Note: the PDK is modified. The flow below ran on ASAP7 with modified .lib files, in which the cells' delays, pin capacitances and power were randomly rescaled. The results are therefore not those of the original ASAP7. The other PDK files (.lef, .gds, wire RC) are unchanged.

**src/rtl/mem_sequencer_if.sv**
```systemverilog
// Host request/response channel plus memory-controller command bus for
// mem_sequencer. master = host/memory side, slave = the sequencer itself.
interface mem_sequencer_if #(
    parameter int ADDR_BITS = 2
);
    // Host request channel
    logic                 req_valid;
    logic                 req_ready;
    logic [1:0]           req_op;
    logic [ADDR_BITS-1:0] req_addr;
    logic [7:0]           req_data;
    logic [ADDR_BITS-1:0] req_len;

    // Host response channel
    logic                 rsp_valid;
    logic                 rsp_ready;
    logic [7:0]           rsp_data;
    logic                 rsp_last;

    // Memory-controller command bus
    logic [ADDR_BITS-1:0] mc_addr;
    logic [7:0]           mc_data;
    logic [3:0]           mc_inst;
    logic [7:0]           mc_rdata;

    modport master (
        output req_valid, req_op, req_addr, req_data, req_len,
        output rsp_ready, mc_rdata,
        input  req_ready, rsp_valid, rsp_data, rsp_last,
        input  mc_addr, mc_data, mc_inst
    );

    modport slave (
        input  req_valid, req_op, req_addr, req_data, req_len,
        input  rsp_ready, mc_rdata,
        output req_ready, rsp_valid, rsp_data, rsp_last,
        output mc_addr, mc_data, mc_inst
    );
endinterface

```
**src/rtl/mem_sequencer.sv**
```systemverilog
// Memory sequencer: turns single host requests (WRITE/READ/FILL/DUMP) into
// memory-controller instruction sequences and returns read data one word at
// a time over a valid/ready response channel. All outputs are registered.
module mem_sequencer #(
    parameter int ADDR_BITS = 2
) (
    input  logic             clock,
    input  logic             reset,
    mem_sequencer_if.slave   bus,
    output logic             busy
);
    localparam int CW = ADDR_BITS + 1;

    localparam logic [1:0] OP_WRITE = 2'd0;
    localparam logic [1:0] OP_READ  = 2'd1;
    localparam logic [1:0] OP_FILL  = 2'd2;
    localparam logic [1:0] OP_DUMP  = 2'd3;

    localparam logic [3:0] MC_IDLE  = 4'd0;
    localparam logic [3:0] MC_WRITE = 4'd1;
    localparam logic [3:0] MC_READ  = 4'd2;

    typedef enum logic [2:0] {
        ST_IDLE     = 3'd0,
        ST_WR       = 3'd1,
        ST_FILL     = 3'd2,
        ST_RD_ISSUE = 3'd3,
        ST_RD_CAP   = 3'd4,
        ST_RESP     = 3'd5
    } state_t;

    state_t               state_r, state_nx_s;
    logic [ADDR_BITS-1:0] addr_r, addr_nx_s;
    logic [CW-1:0]        cnt_r, cnt_nx_s;
    logic [7:0]           data_r, data_nx_s;

    logic [3:0]           mc_inst_r, mc_inst_nx_s;
    logic [ADDR_BITS-1:0] mc_addr_r, mc_addr_nx_s;
    logic [7:0]           mc_data_r, mc_data_nx_s;
    logic                 rsp_valid_r, rsp_valid_nx_s;
    logic [7:0]           rsp_data_r, rsp_data_nx_s;
    logic                 rsp_last_r, rsp_last_nx_s;
    logic                 req_ready_r, req_ready_nx_s;
    logic                 busy_r, busy_nx_s;

    logic                 accept_s;
    logic [CW-1:0]        len_ext_s;
    logic                 cnt_one_s;

    // A length of 0 encodes a full sweep of the memory.
    assign len_ext_s = (bus.req_len == {ADDR_BITS{1'b0}}) ? {1'b1, {ADDR_BITS{1'b0}}}
                                                          : {1'b0, bus.req_len};
    assign accept_s  = bus.req_valid & req_ready_r;
    assign cnt_one_s = (cnt_r == CW'(1));

    // State register, latched request fields and registered outputs.
    always_ff @(posedge clock or negedge reset) begin
        if (!reset) begin
            state_r     <= ST_IDLE;
            addr_r      <= {ADDR_BITS{1'b0}};
            cnt_r       <= {CW{1'b0}};
            data_r      <= 8'h00;
            mc_inst_r   <= MC_IDLE;
            mc_addr_r   <= {ADDR_BITS{1'b0}};
            mc_data_r   <= 8'h00;
            rsp_valid_r <= 1'b0;
            rsp_data_r  <= 8'h00;
            rsp_last_r  <= 1'b0;
            req_ready_r <= 1'b0;
            busy_r      <= 1'b0;
        end else begin
            state_r     <= state_nx_s;
            addr_r      <= addr_nx_s;
            cnt_r       <= cnt_nx_s;
            data_r      <= data_nx_s;
            mc_inst_r   <= mc_inst_nx_s;
            mc_addr_r   <= mc_addr_nx_s;
            mc_data_r   <= mc_data_nx_s;
            rsp_valid_r <= rsp_valid_nx_s;
            rsp_data_r  <= rsp_data_nx_s;
            rsp_last_r  <= rsp_last_nx_s;
            req_ready_r <= req_ready_nx_s;
            busy_r      <= busy_nx_s;
        end
    end

    // Next-state logic: request acceptance, address stepping, word counting.
    always_comb begin
        state_nx_s = state_r;
        addr_nx_s  = addr_r;
        cnt_nx_s   = cnt_r;
        data_nx_s  = data_r;
        case (state_r)
            ST_IDLE: begin
                if (accept_s) begin
                    addr_nx_s = bus.req_addr;
                    data_nx_s = bus.req_data;
                    case (bus.req_op)
                        OP_WRITE: begin state_nx_s = ST_WR;       cnt_nx_s = CW'(1);    end
                        OP_READ:  begin state_nx_s = ST_RD_ISSUE; cnt_nx_s = CW'(1);    end
                        OP_FILL:  begin state_nx_s = ST_FILL;     cnt_nx_s = len_ext_s; end
                        OP_DUMP:  begin state_nx_s = ST_RD_ISSUE; cnt_nx_s = len_ext_s; end
                        default:  begin state_nx_s = ST_IDLE;     cnt_nx_s = cnt_r;     end
                    endcase
                end else begin
                    state_nx_s = ST_IDLE;
                end
            end
            ST_WR: begin
                state_nx_s = ST_IDLE;
            end
            ST_FILL: begin
                if (cnt_one_s) begin
                    state_nx_s = ST_IDLE;
                end else begin
                    state_nx_s = ST_FILL;
                    addr_nx_s  = addr_r + ADDR_BITS'(1);
                    cnt_nx_s   = cnt_r - CW'(1);
                end
            end
            ST_RD_ISSUE: begin
                state_nx_s = ST_RD_CAP;
            end
            ST_RD_CAP: begin
                state_nx_s = ST_RESP;
            end
            ST_RESP: begin
                if (bus.rsp_ready) begin
                    if (cnt_one_s) begin
                        state_nx_s = ST_IDLE;
                    end else begin
                        state_nx_s = ST_RD_ISSUE;
                        addr_nx_s  = addr_r + ADDR_BITS'(1);
                        cnt_nx_s   = cnt_r - CW'(1);
                    end
                end else begin
                    state_nx_s = ST_RESP;
                end
            end
            default: begin
                state_nx_s = ST_IDLE;
            end
        endcase
    end

    // Output logic: next values of the registered outputs, decoded from the
    // next state so each output lines up with the state it belongs to.
    always_comb begin
        mc_inst_nx_s   = MC_IDLE;
        mc_addr_nx_s   = mc_addr_r;
        mc_data_nx_s   = mc_data_r;
        rsp_valid_nx_s = 1'b0;
        case (state_nx_s)
            ST_WR, ST_FILL: begin
                mc_inst_nx_s = MC_WRITE;
                mc_addr_nx_s = addr_nx_s;
                mc_data_nx_s = data_nx_s;
            end
            ST_RD_ISSUE: begin
                mc_inst_nx_s = MC_READ;
                mc_addr_nx_s = addr_nx_s;
            end
            ST_RESP: begin
                rsp_valid_nx_s = 1'b1;
            end
            default: begin
                mc_inst_nx_s = MC_IDLE;
            end
        endcase
        // Controller read data is valid during RD_CAP; capture it at its end.
        if (state_r == ST_RD_CAP) begin
            rsp_data_nx_s = bus.mc_rdata;
            rsp_last_nx_s = cnt_one_s;
        end else begin
            rsp_data_nx_s = rsp_data_r;
            rsp_last_nx_s = rsp_last_r;
        end
        busy_nx_s      = (state_nx_s != ST_IDLE);
        req_ready_nx_s = (state_nx_s == ST_IDLE);
    end

    assign bus.req_ready = req_ready_r;
    assign bus.rsp_valid = rsp_valid_r;
    assign bus.rsp_data  = rsp_data_r;
    assign bus.rsp_last  = rsp_last_r;
    assign bus.mc_inst   = mc_inst_r;
    assign bus.mc_addr   = mc_addr_r;
    assign bus.mc_data   = mc_data_r;
    assign busy          = busy_r;
endmodule

```
**src/flat_wrapper.sv**
```systemverilog
// flat-port wrapper written by rule: the top's interface ports become plain ports
module mem_sequencer_flat 
#(
    parameter int ADDR_BITS = 2
)
  (clock, reset, busy, bus_req_valid, bus_req_op, bus_req_addr, bus_req_data, bus_req_len, bus_rsp_ready, bus_mc_rdata, bus_req_ready, bus_rsp_valid, bus_rsp_data, bus_rsp_last, bus_mc_addr, bus_mc_data, bus_mc_inst);
  mem_sequencer_if #(.ADDR_BITS(ADDR_BITS)) bus_i ();
  input  logic clock;
  input  logic reset;
  output logic busy;
  input wire logic [$bits(bus_i.req_valid)-1:0] bus_req_valid;
  input wire logic [$bits(bus_i.req_op)-1:0] bus_req_op;
  input wire logic [$bits(bus_i.req_addr)-1:0] bus_req_addr;
  input wire logic [$bits(bus_i.req_data)-1:0] bus_req_data;
  input wire logic [$bits(bus_i.req_len)-1:0] bus_req_len;
  input wire logic [$bits(bus_i.rsp_ready)-1:0] bus_rsp_ready;
  input wire logic [$bits(bus_i.mc_rdata)-1:0] bus_mc_rdata;
  output wire logic [$bits(bus_i.req_ready)-1:0] bus_req_ready;
  output wire logic [$bits(bus_i.rsp_valid)-1:0] bus_rsp_valid;
  output wire logic [$bits(bus_i.rsp_data)-1:0] bus_rsp_data;
  output wire logic [$bits(bus_i.rsp_last)-1:0] bus_rsp_last;
  output wire logic [$bits(bus_i.mc_addr)-1:0] bus_mc_addr;
  output wire logic [$bits(bus_i.mc_data)-1:0] bus_mc_data;
  output wire logic [$bits(bus_i.mc_inst)-1:0] bus_mc_inst;
  assign bus_i.req_valid = bus_req_valid;
  assign bus_i.req_op = bus_req_op;
  assign bus_i.req_addr = bus_req_addr;
  assign bus_i.req_data = bus_req_data;
  assign bus_i.req_len = bus_req_len;
  assign bus_i.rsp_ready = bus_rsp_ready;
  assign bus_i.mc_rdata = bus_mc_rdata;
  assign bus_req_ready = bus_i.req_ready;
  assign bus_rsp_valid = bus_i.rsp_valid;
  assign bus_rsp_data = bus_i.rsp_data;
  assign bus_rsp_last = bus_i.rsp_last;
  assign bus_mc_addr = bus_i.mc_addr;
  assign bus_mc_data = bus_i.mc_data;
  assign bus_mc_inst = bus_i.mc_inst;
  mem_sequencer #(.ADDR_BITS(ADDR_BITS)) u_core (.clock(clock), .reset(reset), .bus(bus_i), .busy(busy));
endmodule
```
**config.mk**
```make
export PLATFORM = asap7
export DESIGN_NAME = mem_sequencer_flat
export DESIGN_NICKNAME = d
export VERILOG_FILES = /design/src/rtl/mem_sequencer_if.sv /design/src/rtl/mem_sequencer.sv /design/src/flat_wrapper.sv
export SDC_FILE = /design/constraint.sdc
export NUM_CORES = 1
export LEC_CHECK = 0
export BUFFER_PORTS_ARGS = -buffer_cell BUFx3_ASAP7_75t_R
export CAP_MARGIN = 20
export CORE_ASPECT_RATIO = 0.7
export CORE_MARGIN = 1
export CORE_UTILIZATION = 30
export CORNER = TC
export CTS_CLUSTER_SIZE = 28
export DETAILED_ROUTE_END_ITERATION = 8
export PLACE_DENSITY = 0.61
export SLEW_MARGIN = 30
export SYNTH_ARGS = -nofsm -noshare
export SYNTH_HDL_FRONTEND = slang
export SYNTH_SLANG_ARGS = --single-unit
export TC_NLDM_LIB_FILES = /design/modified/asap7sc7p5t_AO_RVT_TT_nldm_211120.lib /design/modified/asap7sc7p5t_INVBUF_RVT_TT_nldm_220122.lib /design/modified/asap7sc7p5t_OA_RVT_TT_nldm_211120.lib /design/modified/asap7sc7p5t_SIMPLE_RVT_TT_nldm_211120.lib /design/modified/asap7sc7p5t_SEQ_RVT_TT_nldm_220123.lib
```
**constraint.sdc**
```tcl
# times in ps, capacitances in fF
create_clock -name clock -period 349 [get_ports clock]
set_clock_uncertainty 10 [all_clocks]
set_input_delay 52.35 -clock clock [delete_from_list [all_inputs] [get_ports clock]]
set_output_delay 52.35 -clock clock [all_outputs]
set_load 10 [all_outputs]
```
**asap7_excerpts/config.mk**
```make
# Some lines of asap7/config.mk
# A value set with ?= is a default, which the design's own settings replace.
export DONT_USE_CELLS          = *x1p*_ASAP7* *xp*_ASAP7*
export DONT_USE_CELLS          += SDF* ICG*
export MIN_ROUTING_LAYER       ?= M2
export MIN_CLK_ROUTING_LAYER   ?= M4
export MAX_ROUTING_LAYER       ?= M7
```
**asap7_excerpts/tech.lef**
```lef
# Some lines of asap7/lef/asap7_tech_1x_201209.lef
LAYER M1
  TYPE ROUTING ;
  DIRECTION VERTICAL ;
  PITCH 0.036 ;
  WIDTH 0.018 ;
END M1
LAYER M2
  TYPE ROUTING ;
  DIRECTION HORIZONTAL ;
  WIDTH 0.018 ;
  PITCH 0.045 0.036 ;
END M2
LAYER M3
  TYPE ROUTING ;
  DIRECTION VERTICAL ;
  PITCH 0.036 ;
  WIDTH 0.018 ;
END M3
LAYER M4
  TYPE ROUTING ;
  DIRECTION HORIZONTAL ;
  PITCH 0.048 ;
  WIDTH 0.024 ;
END M4
LAYER M5
  TYPE ROUTING ;
  DIRECTION VERTICAL ;
  PITCH 0.048 ;
  WIDTH 0.024 ;
END M5
LAYER M6
  TYPE ROUTING ;
  DIRECTION HORIZONTAL ;
  PITCH 0.064 ;
  WIDTH 0.032 ;
END M6
LAYER M7
  TYPE ROUTING ;
  DIRECTION VERTICAL ;
  PITCH 0.064 ;
  WIDTH 0.032 ;
  TYPE ROUTING ;
  DIRECTION VERTICAL ;
END M7
# Some lines of asap7/lef/asap7sc7p5t_28_R_1x_220121a.lef
SITE asap7sc7p5t
  CLASS CORE ;
  SIZE 0.054 BY 0.270 ;
END asap7sc7p5t
```
**asap7_excerpts/setRC.tcl**
```tcl
# Some lines of asap7/setRC.tcl
# kohm/um and fF/um, for estimates until the routed wires are extracted.
set_layer_rc -layer M2 -resistance 4.62311E-02 -capacitance 1.84542E-01
set_layer_rc -layer M3 -resistance 3.63251E-02 -capacitance 1.53955E-01
set_layer_rc -layer M4 -resistance 2.03083E-02 -capacitance 1.89434E-01
set_layer_rc -layer M5 -resistance 1.93005E-02 -capacitance 1.71593E-01
set_layer_rc -layer M6 -resistance 1.18619E-02 -capacitance 1.76146E-01
set_layer_rc -layer M7 -resistance 1.25311E-02 -capacitance 1.47030E-01
set_wire_rc -signal -resistance 3.23151E-02 -capacitance 1.73323E-01
set_wire_rc -clock -resistance 5.13971E-02 -capacitance 1.44549E-01
```
**asap7_excerpts/modified/cells.lib**
```liberty
/* modified .lib: these are not the original PDK's values */
/* An excerpt, not the whole library; the values are the modified ones that the flow read. Cells:
   for some kinds of gate, the type with the most total area after synthesis of run 1. Some cells of
   the worst setup path after synthesis of run 1 are included. Delay tables are given for some arcs
   of that path, cut to the rows and columns near its slews and loads. Where several tables fit an
   arc's edges, the slowest sets its delay; tables that set no delay on this path are left out. The
   other tables are samples, cut to their first index points. Units and nominal conditions, the same
   in each file, are given once. Everything else is left out. */
/* /design/modified/asap7sc7p5t_AO_RVT_TT_nldm_211120.lib (modified) */
library (asap7sc7p5t_AO_RVT_TT_nldm_211120) {
  delay_model : table_lookup;
  capacitive_load_unit (1,ff);
  leakage_power_unit : "1pW";
  time_unit : "1ps";
  voltage_unit : "1V";
  input_threshold_pct_fall : 50;
  input_threshold_pct_rise : 50;
  nom_voltage : 0.7;
  output_threshold_pct_fall : 50;
  output_threshold_pct_rise : 50;
  slew_lower_threshold_pct_fall : 10;
  slew_lower_threshold_pct_rise : 10;
  slew_upper_threshold_pct_fall : 90;
  slew_upper_threshold_pct_rise : 90;
  lu_table_template (delay_template_7x7_x1) {
    variable_1 : input_net_transition;
    variable_2 : total_output_net_capacitance;
  }
  cell (AO21x1_ASAP7_75t_R) {
    area : 0.08748;
    leakage_power () {
      value : 82.5064;
    }
    pin (Y) {
      direction : output;
      function : "(A1 * A2) + (B)";
    }
    pin (A1) {
      direction : input;
      capacitance : 0.633868;
      rise_capacitance : 0.633868;
      fall_capacitance : 0.624126;
    }
    pin (A2) {
      direction : input;
      capacitance : 0.649823;
      rise_capacitance : 0.649823;
      fall_capacitance : 0.649355;
    }
    pin (B) {
      direction : input;
      capacitance : 0.65064;
      rise_capacitance : 0.643541;
      fall_capacitance : 0.65064;
    }
  }
  cell (AO21x2_ASAP7_75t_R) {
    area : 0.10206;
    pin (Y) {
      direction : output;
      function : "(A1 * A2) + (B)";
      timing () {
        related_pin : "A2";
        timing_sense : positive_unate;
        timing_type : combinational;
        cell_fall (delay_template_7x7_x1) {
          index_1 ("5, 10, 20, 40");
          index_2 ("5.76, 11.52, 23.04");
          values ( \
            "18.962, 24.8007, 35.8227", \
            "19.8237, 25.5662, 36.5943", \
            "21.5642, 27.4158, 38.4385", \
            "24.9956, 30.8622, 41.8961" \
          );
        }
      }
    }
    pin (A1) {
      direction : input;
      capacitance : 0.634226;
      rise_capacitance : 0.634226;
      fall_capacitance : 0.625593;
    }
    pin (A2) {
      direction : input;
      capacitance : 0.651852;
      rise_capacitance : 0.651852;
      fall_capacitance : 0.651394;
    }
    pin (B) {
      direction : input;
      capacitance : 0.652588;
      rise_capacitance : 0.644335;
      fall_capacitance : 0.652588;
    }
  }
}
/* /design/modified/asap7sc7p5t_INVBUF_RVT_TT_nldm_220122.lib (modified) */
library (asap7sc7p5t_INVBUF_RVT_TT_nldm_211120) {
  lu_table_template (delay_template_7x7_x1) {
    variable_1 : input_net_transition;
    variable_2 : total_output_net_capacitance;
  }
  power_lut_template (power_template_7x7_x1) {
    variable_1 : input_transition_time;
    variable_2 : total_output_net_capacitance;
  }
  cell (BUFx6f_ASAP7_75t_R) {
    area : 0.1458;
    leakage_power () {
      value : 253.749;
    }
    pin (Y) {
      direction : output;
      function : "A";
      timing () {
        related_pin : "A";
        timing_sense : positive_unate;
        timing_type : combinational;
        cell_rise (delay_template_7x7_x1) {
          index_1 ("5, 10, 20");
          index_2 ("5.76, 11.52");
          values ( \
            "18.6503, 23.2856", \
            "20.5317, 25.1736", \
            "24.1241, 28.7467" \
          );
        }
      }
    }
    pin (A) {
      direction : input;
      capacitance : 1.80431;
      rise_capacitance : 1.80253;
      fall_capacitance : 1.80431;
    }
  }
  cell (INVx1_ASAP7_75t_R) {
    area : 0.04374;
    leakage_power () {
      value : 33.7648;
    }
    pin (Y) {
      direction : output;
      function : "!A";
      timing () {
        related_pin : "A";
        timing_sense : negative_unate;
        timing_type : combinational;
        cell_rise (delay_template_7x7_x1) {
          index_1 ("5, 10, 20");
          index_2 ("0.72, 1.44");
          values ( \
            "4.42058, 6.2984", \
            "5.56759, 7.43418", \
            "7.41965, 9.7719" \
          );
        }
      }
      internal_power () {
        related_pin : "A";
        rise_power (power_template_7x7_x1) {
          index_1 ("5, 10, 20");
          index_2 ("0.72, 1.44");
          values ( \
            "0.189659, 0.194621", \
            "0.18133, 0.186011", \
            "0.178409, 0.181369" \
          );
        }
      }
    }
    pin (A) {
      direction : input;
      capacitance : 0.818305;
      rise_capacitance : 0.818305;
      fall_capacitance : 0.817934;
    }
  }
}
/* /design/modified/asap7sc7p5t_OA_RVT_TT_nldm_211120.lib (modified) */
library (asap7sc7p5t_OA_RVT_TT_nldm_211120) {
  lu_table_template (delay_template_7x7_x1) {
    variable_1 : input_net_transition;
    variable_2 : total_output_net_capacitance;
  }
  power_lut_template (power_template_7x7_x1) {
    variable_1 : input_transition_time;
    variable_2 : total_output_net_capacitance;
  }
  cell (OA21x2_ASAP7_75t_R) {
    area : 0.10206;
    leakage_power () {
      value : 117.363;
    }
    pin (Y) {
      direction : output;
      function : "(A1 * B) + (A2 * B)";
      timing () {
        related_pin : "B";
        timing_sense : positive_unate;
        timing_type : combinational;
        when : "(A1 * !A2)";
        cell_rise (delay_template_7x7_x1) {
          index_1 ("5, 10, 20");
          index_2 ("1.44, 2.88, 5.76");
          values ( \
            "13.2936, 15.537, 19.4283", \
            "13.9956, 16.238, 20.1377", \
            "15.3918, 17.6305, 21.5232" \
          );
        }
      }
      internal_power () {
        related_pin : "B";
        when : "(!A1 * A2)";
        rise_power (power_template_7x7_x1) {
          index_1 ("5, 10");
          index_2 ("1.44, 2.88, 5.76");
          values ( \
            "0.254015, 0.26629, 0.278745", \
            "0.2486, 0.260505, 0.273278" \
          );
        }
      }
    }
    pin (A1) {
      direction : input;
      capacitance : 0.826479;
      rise_capacitance : 0.815246;
      fall_capacitance : 0.826479;
    }
    pin (A2) {
      direction : input;
      capacitance : 0.871488;
      rise_capacitance : 0.870047;
      fall_capacitance : 0.871488;
    }
    pin (B) {
      direction : input;
      capacitance : 0.853254;
      rise_capacitance : 0.853254;
      fall_capacitance : 0.842015;
    }
  }
}
/* /design/modified/asap7sc7p5t_SIMPLE_RVT_TT_nldm_211120.lib (modified) */
library (asap7sc7p5t_SIMPLE_RVT_TT_nldm_211120) {
  lu_table_template (delay_template_7x7_x1) {
    variable_1 : input_net_transition;
    variable_2 : total_output_net_capacitance;
  }
  cell (AND2x2_ASAP7_75t_R) {
    area : 0.08748;
    leakage_power () {
      value : 125.82;
    }
    pin (Y) {
      direction : output;
      function : "(A * B)";
      timing () {
        related_pin : "A";
        timing_sense : positive_unate;
        timing_type : combinational;
        cell_rise (delay_template_7x7_x1) {
          index_1 ("5, 10");
          index_2 ("1.44, 2.88");
          values ( \
            "17.8557, 21.1482", \
            "18.9687, 22.2513" \
          );
        }
      }
    }
    pin (A) {
      direction : input;
      capacitance : 0.488159;
      rise_capacitance : 0.488159;
      fall_capacitance : 0.474804;
    }
    pin (B) {
      direction : input;
      capacitance : 0.531585;
      rise_capacitance : 0.531285;
      fall_capacitance : 0.531585;
    }
  }
  cell (NAND2x1_ASAP7_75t_R) {
    area : 0.08748;
    leakage_power () {
      value : 43.793;
    }
    pin (Y) {
      direction : output;
      function : "(!A) + (!B)";
      timing () {
        related_pin : "A";
        timing_sense : negative_unate;
        timing_type : combinational;
        cell_rise (delay_template_7x7_x1) {
          index_1 ("40, 80");
          index_2 ("1.44, 2.88");
          values ( \
            "24.5607, 31.1808", \
            "33.8021, 42.6335" \
          );
        }
      }
    }
    pin (A) {
      direction : input;
      capacitance : 1.17832;
      rise_capacitance : 1.17832;
      fall_capacitance : 1.13523;
    }
    pin (B) {
      direction : input;
      capacitance : 1.17849;
      rise_capacitance : 1.17672;
      fall_capacitance : 1.17849;
    }
  }
  cell (NOR2x1_ASAP7_75t_R) {
    area : 0.08748;
    leakage_power () {
      value : 39.3901;
    }
    pin (Y) {
      direction : output;
      function : "(!A * !B)";
      timing () {
        related_pin : "A";
        timing_sense : negative_unate;
        timing_type : combinational;
        cell_rise (delay_template_7x7_x1) {
          index_1 ("5, 10, 20");
          index_2 ("0.72, 1.44, 2.88");
          values ( \
            "6.45732, 8.40936, 12.2549", \
            "7.50346, 9.4709, 13.3364", \
            "9.16443, 11.3537, 15.24" \
          );
        }
      }
    }
    pin (A) {
      direction : input;
      capacitance : 0.971319;
      rise_capacitance : 0.934831;
      fall_capacitance : 0.971319;
    }
    pin (B) {
      direction : input;
      capacitance : 0.986665;
      rise_capacitance : 0.986665;
      fall_capacitance : 0.984269;
    }
  }
  cell (OR2x2_ASAP7_75t_R) {
    area : 0.08748;
    pin (Y) {
      direction : output;
      function : "(A) + (B)";
      timing () {
        related_pin : "B";
        timing_sense : positive_unate;
        timing_type : combinational;
        cell_rise (delay_template_7x7_x1) {
          index_1 ("10, 20, 40, 80");
          index_2 ("1.44, 2.88");
          values ( \
            "14.4907, 17.0486", \
            "16.9699, 19.4604", \
            "21.0951, 23.6389", \
            "26.7413, 29.3824" \
          );
        }
      }
    }
    pin (A) {
      direction : input;
      capacitance : 0.516851;
      rise_capacitance : 0.505367;
      fall_capacitance : 0.516851;
    }
    pin (B) {
      direction : input;
      capacitance : 0.531179;
      rise_capacitance : 0.531179;
      fall_capacitance : 0.52995;
    }
  }
  cell (OR3x1_ASAP7_75t_R) {
    area : 0.08748;
    leakage_power () {
      value : 57.2962;
    }
    pin (Y) {
      direction : output;
      function : "(A) + (B) + (C)";
    }
    pin (A) {
      direction : input;
      capacitance : 0.603339;
      rise_capacitance : 0.603339;
      fall_capacitance : 0.6012;
    }
    pin (B) {
      direction : input;
      capacitance : 0.564123;
      rise_capacitance : 0.552578;
      fall_capacitance : 0.564123;
    }
    pin (C) {
      direction : input;
      capacitance : 0.564415;
      rise_capacitance : 0.551792;
      fall_capacitance : 0.564415;
    }
  }
  cell (TIEHIx1_ASAP7_75t_R) {
    area : 0.04374;
    leakage_power () {
      value : 0.341965;
    }
    pin (H) {
      direction : output;
      function : "1";
    }
  }
  cell (XNOR2x2_ASAP7_75t_R) {
    area : 0.16038;
    leakage_power () {
      value : 170.307;
    }
    pin (Y) {
      direction : output;
      function : "(A * B) + (!A * !B)";
      timing () {
        related_pin : "A";
        timing_sense : positive_unate;
        timing_type : combinational;
        when : "B";
        cell_rise (delay_template_7x7_x1) {
          index_1 ("5, 10, 20");
          index_2 ("1.44, 2.88");
          values ( \
            "19.4394, 22.72", \
            "20.4643, 23.7446", \
            "22.46, 25.7294" \
          );
        }
      }
    }
    pin (A) {
      direction : input;
      capacitance : 1.44926;
      rise_capacitance : 1.44291;
      fall_capacitance : 1.44926;
    }
    pin (B) {
      direction : input;
      capacitance : 1.40112;
      rise_capacitance : 1.40112;
      fall_capacitance : 1.2453;
    }
  }
}
/* /design/modified/asap7sc7p5t_SEQ_RVT_TT_nldm_220123.lib (modified) */
library (asap7sc7p5t_SEQ_RVT_TT_nldm_220123) {
  lu_table_template (delay_template_7x7) {
    variable_1 : input_net_transition;
    variable_2 : total_output_net_capacitance;
  }
  power_lut_template (passive_power_template_7x1) {
    variable_1 : input_transition_time;
  }
  cell (DFFASRHQNx1_ASAP7_75t_R) {
    area : 0.37908;
    leakage_power () {
      value : 155.82;
    }
    pin (QN) {
      direction : output;
      function : "IQN";
      timing () {
        related_pin : "CLK";
        timing_sense : non_unate;
        timing_type : rising_edge;
        cell_fall (delay_template_7x7) {
          index_1 ("5, 10");
          index_2 ("2.88, 5.76");
          values ( \
            "50.4121, 60.484", \
            "51.7091, 61.7809" \
          );
        }
      }
    }
    pin (CLK) {
      direction : input;
      capacitance : 0.490673;
      rise_capacitance : 0.490673;
      fall_capacitance : 0.488762;
      internal_power () {
        when : "(!D * !RESETN * !SETN * !QN)";
        rise_power (passive_power_template_7x1) {
          index_1 ("5, 10, 20");
          values ( \
            "0.336438, 0.332776, 0.326627" \
          );
        }
      }
    }
    pin (D) {
      direction : input;
      capacitance : 0.59538;
      rise_capacitance : 0.59538;
      fall_capacitance : 0.59228;
    }
    pin (RESETN) {
      direction : input;
      capacitance : 0.784177;
      rise_capacitance : 0.784177;
      fall_capacitance : 0.781563;
    }
    pin (SETN) {
      direction : input;
      capacitance : 1.14422;
      rise_capacitance : 1.14187;
      fall_capacitance : 1.14422;
    }
    ff (IQN,IQNN) {
      clear : "!SETN";
      clocked_on : "CLK";
      next_state : "!D";
      preset : "!RESETN";
    }
  }
}
```
(results with the modified .lib)
Yosys cells after proc, flatten, opt, wreduce, memory -nomap -nowiden. Cells that the tools add are included.

Register bits: 40. Input bits: 26.

$add $sub $neg: 2. Eq/ne operators: 14. Multiplexer cells: 20. Bitwise gates (word level): 1. Reductions and logical operators: 12.

Operators by type and width (count): $mux W3 (6); $pmux W3 S3 (2); $mux W8 (2); $pmux W3 S5 (1); $eq A3 B2 Y1 const B (4); $mux W2 (5); $eq A3 B3 Y1 const B (3); $reduce_or A2 Y1 (4); $eq A3 B1 Y1 const B (2); $logic_not A3 Y1 (2); $pmux W2 S3 (1); $pmux W3 S2 (1); $reduce_bool A3 Y1 (2); $eq A2 B2 Y1 const B (2); $logic_not A2 Y1 (2); $pmux W2 S2 (1); $reduce_and A3 Y1 (1); $reduce_or A3 Y1 (1); $sub A3 B1 Y3 const B (1); $add A2 B1 Y2 const B (1); $eq A2 B1 Y1 const B (1); $ne A2 B1 Y1 const B (1); $ne A2 B2 Y1 const B (1); $and A1 B1 Y1 (1); $mux W1 (1).

Longest topological paths before layout. Gate-level depths: netlist of run 1.

Word-level depth: 8. Gate-level depth with buffers: 8. Gate-level depth less buffers: 6.

Worst setup path after synthesis of run 1. OpenSTA, ideal clock, no wires.

Path type: register -> register. Start point: register u_core.state_r[0]. End point: register u_core.mc_addr_r[0] (netlist: u_core.bus.mc_addr[0]). Library setup time: 13.7 ps. Arrival time: 213.3 ps. Path slack: 112.0 ps. Cell stages (with the launch flop): 9. Cells stage by stage: DFFASRHQNx1 > NAND2x1 > OR2x2 > BUFx6f > NAND2x2 > AO21x2 > BUFx6f > NAND2x1 > OA21x2.

Cells in the longest elaborated chain, start to end: 4. Elaborated cells on any way between the ends: 11. Those cells by class: 7 x eq/ne; 2 x mux; 2 x reduce/logical.

Ends and longest elaborated chain: from (decl) (RTL line mem_sequencer.sv:32) `state_t state_r, state_nx_s;`; from (signal assigned) (RTL line mem_sequencer.sv:72) `state_r <= state_nx_s;`; $eq A3 B3 Y1, or another cell as far along (RTL line mem_sequencer.sv:93) `case (state_r)`; $pmux W3 S5 (RTL line mem_sequencer.sv:93); $eq A3 B2 Y1 / $eq A3 B1 Y1 (equally long branches) (RTL line mem_sequencer.sv:153) `case (state_nx_s)`; $reduce_or A3 Y1 (no source line); to (signal assigned) (RTL line mem_sequencer.sv:64) `mc_addr_r <= {ADDR_BITS{1'b0}};`; to (signal assigned) (RTL line mem_sequencer.sv:77) `mc_addr_r <= mc_addr_nx_s;`; to (decl) (RTL line mem_sequencer.sv:38) `logic [ADDR_BITS-1:0] mc_addr_r, mc_addr_nx_s;`.

Several ways; a longest one is shown, not always the timed one. A chain may end at the register's enable or synchronous reset.

Worst setup path in the final report of run 1.
Start point: register u_core.state_r[0]. End point: register u_core.mc_data_r[1] (netlist: u_core.bus.mc_data[1]).

Cells in the longest elaborated chain, start to end: 4. Elaborated cells on any way between the ends: 10. Those cells by class: 6 x eq/ne; 2 x mux; 2 x reduce/logical.

Ends and longest elaborated chain: $eq A3 B3 Y1, or another cell as far along (RTL line mem_sequencer.sv:93); $pmux W3 S5 (RTL line mem_sequencer.sv:93); $eq A3 B1 Y1 / $eq A3 B2 Y1 (equally long branches) (RTL line mem_sequencer.sv:153); $reduce_or A2 Y1 (RTL line mem_sequencer.sv:153); to (signal assigned) (RTL line mem_sequencer.sv:78) `mc_data_r <= mc_data_nx_s;`; to (decl) (RTL line mem_sequencer.sv:39) `logic [7:0] mc_data_r, mc_data_nx_s;`.

Several ways; a longest one is shown, not always the timed one.

Cells and area after synthesis of run 1, for the excerpt's cell types.
Cells by type: DFFASRHQNx1 (count 40, total area 15.163 µm²); OA21x2 (count 21, total area 2.143 µm²); INVx1 (count 36, total area 1.575 µm²); AO21x1 (count 16, total area 1.400 µm²); OR3x1 (count 14, total area 1.225 µm²); NAND2x1 (count 9, total area 0.787 µm²); AND2x2 (count 8, total area 0.700 µm²); OR2x2 (count 7, total area 0.612 µm²); BUFx6f (count 3, total area 0.437 µm²); NOR2x1 (count 4, total area 0.350 µm²); XNOR2x2 (count 1, total area 0.160 µm²); AO21x2 (count 1, total area 0.102 µm²); TIEHIx1 (count 1, total area 0.044 µm²); other types (19) (count 32, total area 3.776 µm²); total (count 193, total area 28.475 µm²).

Worst setup path after synthesis of run 1, arc by arc. OpenSTA, ideal clock, no wires.

Path type: register -> register. Clock arrival at the launching flip-flop: 0.0 ps.

Arcs: DFFASRHQNx1 (arc CLK -> QN, edges rise -> fall, slew at the input 0.0 ps, fanout 7, output load 5.41 fF, arc delay 58.0 ps, arrival at the output 58.0 ps); NAND2x1 (arc A -> Y, edges fall -> rise, slew at the input 40.7 ps, fanout 3, output load 1.91 fF, arc delay 26.9 ps, arrival at the output 84.8 ps); OR2x2 (arc B -> Y, edges rise -> rise, slew at the input 29.3 ps, fanout 1, output load 1.80 fF, arc delay 19.5 ps, arrival at the output 104.4 ps); BUFx6f (arc A -> Y, edges rise -> rise, slew at the input 10.0 ps, fanout 7, output load 7.41 fF, arc delay 21.9 ps, arrival at the output 126.2 ps); NAND2x2 (arc A -> Y, edges rise -> fall, slew at the input 16.5 ps, fanout 5, output load 3.66 fF, arc delay 13.1 ps, arrival at the output 139.3 ps); AO21x2 (arc A2 -> Y, edges fall -> fall, slew at the input 19.2 ps, fanout 6, output load 6.04 fF, arc delay 21.7 ps, arrival at the output 161.0 ps); BUFx6f (arc A -> Y, edges fall -> fall, slew at the input 15.4 ps, fanout 10, output load 9.15 fF, arc delay 26.2 ps, arrival at the output 187.2 ps); NAND2x1 (arc B -> Y, edges fall -> rise, slew at the input 16.5 ps, fanout 1, output load 0.85 fF, arc delay 12.4 ps, arrival at the output 199.7 ps); OA21x2 (arc B -> Y, edges rise -> rise, slew at the input 17.2 ps, fanout 1, output load 0.60 fF, arc delay 13.7 ps, arrival at the output 213.3 ps).

Arrival time: 213.3 ps. Data required time: 325.3 ps. Path slack: 112.0 ps.

(results with the modified .lib)
==> results.json, run 1 <==
{
  "synth_top_area_cell": "DFFASRHQNx1",
  "num_antenna_cells": 0,
  "fp.dieW_um": 13.6,
  "finalHoldViolCount": 1,
  "grt_pass1_vias": 1875,
  "status": "finished, violations left",
  "synth.top_cells.by_count": "DFFASRHQNx1 (40), INVx1 (36), OA21x2 (21), AO21x1 (16), OR3x1 (14)",
  "dp_hpwl_um": 411,
  "max_stage_delay_ps": 67,
  "finalSetupViolations": 0,
  "grt_usage": 0.0522,
  "fin_setup_tns_ps": 0,
  "drt_pass1_iterations": 2,
  "syn_area_um2": 28.5,
  "num-nets-final": 320,
  "antenna_left": 0,
  "multiInputGateArea_um2": 10.5,
  "synthFlopType": "DFFASRHQNx1",
  "cp_max_fo": 15,
  "boundaryPins": 52,
  "ys_warn_count": 1,
  "yosysTopAreaCellShare": 0.533,
  "critPathSlowestCell": "DFFASRHQNx1",
  "worst_slew_pin_slew_ps": 153,
  "grt_max_degree": 41,
  "max_freq_ghz": 4.18,
  "max-slew-margin-rel": 0.522,
  "synth_cell_types": 32,
  "avgSynthCellArea_um2": 0.148,
  "cts_inserted_buffers": 5,
  "worst_ep_arrival_time_ps": 283,
  "start_kind": "flop",
  "min_path_type": "input pin to async pin",
  "leakage_nw": 15.6,
  "finalCritPeriodShare": 0.686,
  "cp_num_buf_inv": 0,
  "fp.dieH_um": 10.2,
  "core_area_um2": 90.9,
  "place_congestion": 0.518,
  "clk_pin_slew_ps": 29,
  "final_core_util": 0.407,
  "critPathKind": "flop to flop",
  "clk_path_buf_depth": 2,
  "violations": "negative hold slack",
  "synth.area.top_cells": "DFFASRHQNx1 (53%), OA21x2 (7.5%), INVx1 (5.5%), AO21x1 (4.9%), OR3x1 (4.3%)",
  "endpoint_kind": "flop",
  "start_util": 0.313,
  "rsz0062_at_grt": "false",
  "wl_um": 552,
  "vias": 2044,
  "crit_required_ps": 393,
  "final-seq-area_um2": 15.2,
  "synth-seq-cells": 40,
  "tritoncts": "built",
  "drc": 0,
  "grt_pass1_wl_um": 893,
  "clock-sinks": 40,
  "wire_per_inst_um": 1.56,
  "fin_crit_ps": 239,
  "drive_gt1_frac": 0.393,
  "synthCells": 193,
  "cts.repair.resized": 0,
  "slew_violations": 0,
  "power.total_w": 0.000977,
  "drv_cap": 0,
  "h-tree-depth": 2,
  "syn_to_final_growth_pct": 30.1,
  "cpLargestDelayFamily": "simple AND/OR/NAND/NOR gates",
  "grt-ovfl-total": 0,
  "synth_most_common_cell": "DFFASRHQNx1",
  "powerDensity_nw_per_um2": 26400,
  "ys_seq_area_frac": 0.533,
  "whs_ps": -0.888,
  "fillCellCount": 489,
  "peakVddDrop_uv": 4390,
  "rows": 29,
  "cts-root-buf": "BUFx4",
  "async_reset_ff_frac": 1.00,
  "viasPerCell": 5.79,
  "drt_iter0_markers": 63,
  "io_buffer_count": 49,
  "insertion_delay_ps": 67,
  "die_area_um2": 139,
  "crit_chain": "NAND2x1 -> OR2x2 -> NAND2x2 -> AO21x2 -> NOR2x2 -> OA21x2"
}
-- cells in the final DEF, fill, tap and decap left out --
cell,synthesis,layout
NOR2x2,1,1
AND5x2,1,1
AND4x1,2,2
AO22x1,3,3
NAND2x1,9,9
AO21x1,16,16
BUFx3,1,49
TIELOx1,1,2
AO21x2,1,1
AOI22x1,1,1
OA22x2,1,1
BUFx4,0,5
BUFx10,0,1
AO221x1,1,1
OR4x1,2,2
OA21x2,21,21
NOR2x1,4,4
INVx1,36,36
OR3x1,14,14
INVx3,1,1
INVx4,0,2
AND3x1,4,4
AND2x2,8,8
AOI21x1,2,2
DFFASRHQNx1,40,40
XNOR2x2,1,1
TIEHIx1,1,40
AO32x1,2,2
BUFx2,4,14
OR2x2,7,7
OA211x2,2,2
OAI22x1,1,1
NAND2x2,1,1
-- layer usage --
layer | part of all wire | global-route usage | routed length (um)
M7 | 0 | 0 | 0
M2 | 0.44 | 0.126 | 243
M5 | 0.043 | 0.0204 | 24
M4 | 0.11 | 0.0295 | 62
M6 | 0 | 0 | 0
M3 | 0.40 | 0.0837 | 223
-- final cells by class --
type / count / area share
well taps: 58 / 0.0457
flip-flops and latches: 40 / 0.409
multi-input cells: 105 / 0.283
clock buffers: 6 / 0.0193
repair buffers: 63 / 0.143
inverters: 37 / 0.0445
tie cells: 42 / 0.0496
clock inverters: 2 / 0.00472
-- registers in the layout (all words and copies together) (netlist names), 2 cells and up --
register             count
u_core.cnt_r             3
u_core.addr_r            2
u_core.state_r           3
u_core.data_r            8
u_core.bus.rsp_data      8
u_core.bus.mc_data       8
u_core.bus.mc_inst       2
u_core.bus.mc_addr       2
-- worst paths after layout --
| path | from | to | slack [ps] | depth (start not counted) |
|---|---|---|---|---|
| max | u_core.state_r[0] | u_core.bus.mc_data[1] | 110 | 6 |
| min | reset | u_core.busy | -0.9 | 1 |
| max reg2reg | u_core.state_r[0] | u_core.bus.mc_data[1] | 110 | 6 |
| min reg2reg | u_core.cnt_r[2] | u_core.cnt_r[2] | 34 | 1 |
| max in group asynchronous | reset | u_core.data_r[2] | 289 | 1 |
| min in group clock | bus_mc_rdata[3] | u_core.bus.rsp_data[3] | 4 | 3 |
-- what timing repair did --
item / in CTS / in global routing
hold buffers: 11 / 3
hold endpoints to repair: 12 / 3
setup buffers: 0 / 0
-- through the flow --
step	std cells	cell area, um^2	worst slack, ps
after floorplan	233	30.2	112
after global placement	331	35.1	118
after detailed placement	331	35.1	116
after CTS	350	36.8	111
after global routing	353	37.0	103
final	353	37.0	110
-- report_power, final --
part	total, W	switching, W	internal, W
logic	0.000543	0.000310	0.000233
registers	0.000319	0.0000392	0.000280
clock network	0.000115	0.0000541	0.0000608
-- cells by family after synthesis --
logic type | share of synthesized area
AOI/OAI and AO/OA | 0.187
DFF | 0.533
buffers and inverters | 0.0958
other | 0.00307
xor gates and xnor gates | 0.00563
and+or+nand+nor | 0.176
Note: power is estimated with default switching activity, not from simulation.
==> run 2, diff against run 1 <==
==> constraint.sdc (replaced) <==
# times in ps, capacitances in fF
create_clock -name clock -period 240 [get_ports clock]
set_clock_uncertainty 10 [all_clocks]
set_input_delay 36 -clock clock [delete_from_list [all_inputs] [get_ports clock]]
set_output_delay 36 -clock clock [all_outputs]
set_load 10 [all_outputs]
(results with the modified .lib)
==> results.json, run 2 (synthesized netlist as in run 1, its figures left out) <==
{
  "io_buffer_count": 49,
  "whs_ps": 2.13,
  "leakage_nw": 17.3,
  "tritoncts": "built",
  "grt_pass1_wl_um": 934,
  "layout_commonest_cell": "BUFx3",
  "boundaryPins": 52,
  "finalHoldViolCount": 0,
  "stdcell_count": 379,
  "multiInputGateArea_um2": 10.6,
  "grt-ovfl-total": 0,
  "start_kind": "flop",
  "wl_m3_um": 244,
  "grt_usage": 0.0540,
  "fillCellCount": 474,
  "finalSetupViolations": 0,
  "fp.dieW_um": 13.6,
  "grt_max_degree": 41,
  "place_congestion": 0.516,
  "clk_path_buf_depth": 2,
  "cts_inserted_buffers": 5,
  "slew_violations": 0,
  "wl_m2_um": 251,
  "fin_setup_tns_ps": 0,
  "fp.dieH_um": 10.2,
  "wire_per_inst_um": 1.53,
  "num-nets-final": 346,
  "drc": 0,
  "worst_ep_arrival_time_ps": 275,
  "max_freq_ghz": 4.30,
  "dp_hpwl_um": 422,
  "drv_cap": 0,
  "top_layer_used": "M5",
  "clock-sinks": 40,
  "vias": 2125,
  "worst_slew_pin_slew_ps": 145,
  "rsz0062_at_grt": "false",
  "antenna_left": 0,
  "critPathKind": "flop to flop",
  "place_inst": 334,
  "final_core_util": 0.433,
  "status": "completed",
  "drt_iter0_markers": 31,
  "min_path_type": "input pin to async pin",
  "endpoint_kind": "flop",
  "crit_required_ps": 283,
  "viasPerCell": 5.61,
  "die_area_um2": 139,
  "fin_crit_ps": 232,
  "clk_pin_slew_ps": 29,
  "start_util": 0.313,
  "route.m4.wl_um": 57,
  "final-seq-area_um2": 15.2,
  "core_area_um2": 90.9,
  "insertion_delay_ps": 66,
  "powerDensity_nw_per_um2": 38000,
  "wl_um": 580,
  "grt_pass1_vias": 1993,
  "num_antenna_cells": 0,
  "final_cell_mix": "BUFx3 (54), DFFASRHQNx1 (40), TIEHIx1 (40), INVx1 (36), BUFx2 (33)",
  "cts-root-buf": "BUFx4",
  "syn_to_final_growth_pct": 38.1,
  "drive_gt1_frac": 0.442,
  "h-tree-depth": 2,
  "drt_pass1_iterations": 3,
  "power.total_w": 0.00149,
  "cp_max_fo": 7,
  "peakVddDrop_uv": 7240,
  "rows": 29,
  "finalCritPeriodShare": 0.968,
  "max-slew-margin-rel": 0.548
}
-- run 2: area by class of cell --
| type | instances | share of cell area |
|---|---|---|
| clock inverters | 1 | 0.00185 |
| clock buffers | 7 | 0.0263 |
| inverters | 37 | 0.0419 |
| well taps | 58 | 0.0430 |
| multi-input cells | 106 | 0.270 |
| tie cells | 42 | 0.0467 |
| flip-flops and latches | 40 | 0.386 |
| repair buffers | 88 | 0.185 |
-- run 2: metal layers --
metal	vias to the layer above	track usage
M2	1133	0.125
M3	122	0.0944
M6	0	0
M7	-	0
M4	32	0.0268
M1	838	-
M5	0	0.0210
-- run 2: through the flow --
step / setup slack, ps / cell area, um^2
2_1_floorplan: 2.98 / 30.2
3_3_place_gp: 10.9 / 35.4
3_5_place_dp: 8.61 / 35.4
4_1_cts: 2.88 / 38.9
5_1_grt: 1.31 / 39.3
6_report: 7.66 / 39.3
-- run 2: final timing paths --
kind | slack (ps) | cells past startpoint | startpoint | endpoint
setup / recovery | 8 | 6 | u_core.state_r[0] | u_core.bus.mc_addr[1]
hold reg to reg | 36 | 1 | u_core.cnt_r[2] | u_core.cnt_r[2]
hold / removal | 2 | 2 | reset | u_core.busy
setup reg to reg | 8 | 6 | u_core.state_r[0] | u_core.bus.mc_addr[1]
max in group asynchronous | 180 | 2 | reset | u_core.bus.rsp_data[0]
min in group clock | 3 | 4 | bus_req_addr[1] | u_core.addr_r[1]
-- run 2: timing repair --
item                                   4_1_cts  5_1_grt
setup endpoints to repair                    0        6
hold buffers                                33        1
endpoints found under the hold margin       66        1
resized for setup                            0        1
setup buffers                                0        3
-- run 2: critical path: stages, from the launching register on --
cell and delay (ps):
DFFASRHQNx1 63, BUFx6f 30, OR4x1 36, OA21x2 19, AO21x1 28, NAND2x1 18
OA21x2 14
-- run 2: power by group --
group	total [W]	leakage, nW	internal [W]	switching [W]
clock network	0.000205	0.928	0.000127	0.0000780
logic	0.000828	12.6	0.000366	0.000463
registers	0.000462	3.78	0.000407	0.0000550
total	0.00149	17.3	0.000899	0.000596
==> run 3, diff against run 2 <==
--- a/config.mk
+++ b/config.mk
@@ -8,7 +8,7 @@
 export BUFFER_PORTS_ARGS = -buffer_cell BUFx3_ASAP7_75t_R
 export CAP_MARGIN = 20
 export CORE_ASPECT_RATIO = 0.7
-export CORE_MARGIN = 1
+export CORE_MARGIN = 3
 export CORE_UTILIZATION = 30
 export CORNER = TC
 export CTS_CLUSTER_SIZE = 28
(results with the modified .lib)
==> results.json, run 3 (synthesized netlist as in run 1, its figures left out) <==
{
  "p_int_w": 0.000880,
  "slew_violations": 0,
  "setup_ws_ps": 6.46,
  "finalHoldViolCount": 0,
  "finalCritPeriodShare": 0.973,
  "placed_cell_area_um2": 35.4,
  "core_area_um2": 90.9,
  "num-nets-final": 347,
  "insertion_delay_ps": 65,
  "die_area_um2": 250,
  "crit_chain": "BUFx6f -> OR4x1 -> OA21x2 -> AO21x2 -> NOR2x2 -> OA21x2",
  "viasPerCell": 5.69,
  "num_antenna_cells": 0,
  "powerDensity_nw_per_um2": 37700,
  "wire_per_inst_um": 1.87,
  "tritoncts": "built",
  "final_area_um2": 39.2,
  "fillCellCount": 467,
  "fin_setup_tns_ps": 0,
  "start_util": 0.313,
  "layout_commonest_cell": "BUFx3",
  "leakage_nw": 17.2,
  "clk_path_buf_depth": 2,
  "endpoint_kind": "flop",
  "clock_power_share": 0.117,
  "h-tree-depth": 2,
  "peakVddDrop_uv": 6720,
  "critPathSlowestCell": "DFFASRHQNx1",
  "pre_cts_ws_ps": 8.10,
  "crit_top_cell": "OA21x2",
  "final_cell_mix": "BUFx3 (56), DFFASRHQNx1 (40), TIEHIx1 (40), INVx1 (36), BUFx2 (33)",
  "fp.dieW_um": 17.6,
  "cts_inserted_buffers": 5,
  "start_kind": "flop",
  "cp_num_buf_inv": 1,
  "grt_usage": 0.0344,
  "status": "completed",
  "io_buffer_count": 49,
  "syn_to_final_growth_pct": 37.7,
  "drt_iter0_markers": 93,
  "drive_gt1_frac": 0.447,
  "cts-root-buf": "BUFx4",
  "max_stage_delay_ps": 59,
  "drc": 0,
  "place_congestion": 0.498,
  "critPathKind": "flop to flop",
  "drv_cap": 0,
  "cpLargestDelayFamily": "compound AO/OA/AOI/OAI gates",
  "grt_pass1_vias": 2004,
  "swShare": 0.405,
  "seq_power_share": 0.314,
  "min_path_type": "input pin to async pin",
  "max_freq_ghz": 4.28,
  "dp_hpwl_um": 547,
  "finalSetupViolations": 0,
  "grt_pass1_wl_mm": 1.07,
  "stdcell_count": 380,
  "crit_required_ps": 282,
  "clock-sinks": 40,
  "place_inst": 334,
  "power.total_w": 0.00148,
  "vias": 2161,
  "grt_max_degree": 41,
  "worst_slew_pin_slew_ps": 148,
  "clk_pin_slew_ps": 27,
  "grt-ovfl-total": 0,
  "boundaryPins": 52,
  "fp.dieH_um": 14.2,
  "wl_um": 710,
  "drt_pass1_iterations": 4,
  "fin_crit_ps": 234,
  "antenna_left": 0,
  "worst_ep_arrival_time_ps": 276,
  "combPwrFrac": 0.569,
  "rows": 29,
  "max-slew-margin-rel": 0.539,
  "cp_max_fo": 15,
  "rsz0062_at_grt": "false",
  "p_sw_w": 0.000599
}
run 3: changes by cell type in the layout (fill, tap and decap cells not counted):
cell and change:
BUFx16f -1, BUFx3 +2, BUFx5 +1, INVx3 -1, AO21x1 -1, INVx4 +1
run 3: power groups by stage:
stage	Sequential (W)	Combinational, W	Clock (W)
2_1_floorplan	0.000468	0.000648	0
3_3_place_gp	0.000473	0.000805	0
3_5_place_dp	0.000474	0.000808	0
4_1_cts	0.000466	0.000824	0.000176
5_1_grt	0.000468	0.000875	0.000182
6_report	0.000464	0.000842	0.000173
run 3: path summary, 6_finish.rpt:
path / from / end / slack (ps) / depth (start not counted)
max: u_core.state_r[0] / u_core.bus.mc_data[2] / 6 / 6
min reg2reg: u_core.cnt_r[2] / u_core.cnt_r[2] / 37 / 1
max in group asynchronous: reset / u_core.data_r[6] / 180 / 2
max reg2reg: u_core.state_r[0] / u_core.bus.mc_data[2] / 6 / 6
min in group clock: bus_req_addr[1] / u_core.addr_r[1] / 5 / 4
min: reset / u_core.busy / 2 / 2
run 3: through the flow:
step	hold slack, ps	util
global route	2.92	0.431
detailed placement	37.5	0.389
global placement	37.7	0.389
CTS	2.97	0.426
finish	2.10	0.431
floorplan	10.1	-
run 3: metal layers:
layer  global-route usage  up-vias  wire length, um  part of all wire
M1                      -      838                -                 -
M2                 0.0791     1166              279              0.39
M3                 0.0563      130              295              0.42
M4                 0.0233       27              110              0.15
M5                 0.0111        0               25             0.035
M6                      0        0                0                 0
M7                      0        -                0                 0
run 3: cell type report:
type	count	area, um^2	share of cell area
Clock buffer	7	0.831	0.0212
Multi-Input combinational cell	105	10.5	0.268
Inverter	37	1.65	0.0420
Tie cell	42	1.84	0.0468
Clock inverter	1	0.0875	0.00223
Sequential cell	40	15.2	0.387
Tap cell	58	1.69	0.0431
Timing Repair Buffer	90	7.45	0.190
run 3: what timing repair did:
item | in CTS | in global routing
endpoints found under the setup margin | 0 | 8
hold buffers | 33 | 0
gates resized for setup | 0 | 1
setup buffers | 0 | 5
endpoints found under the hold margin | 65 | 0
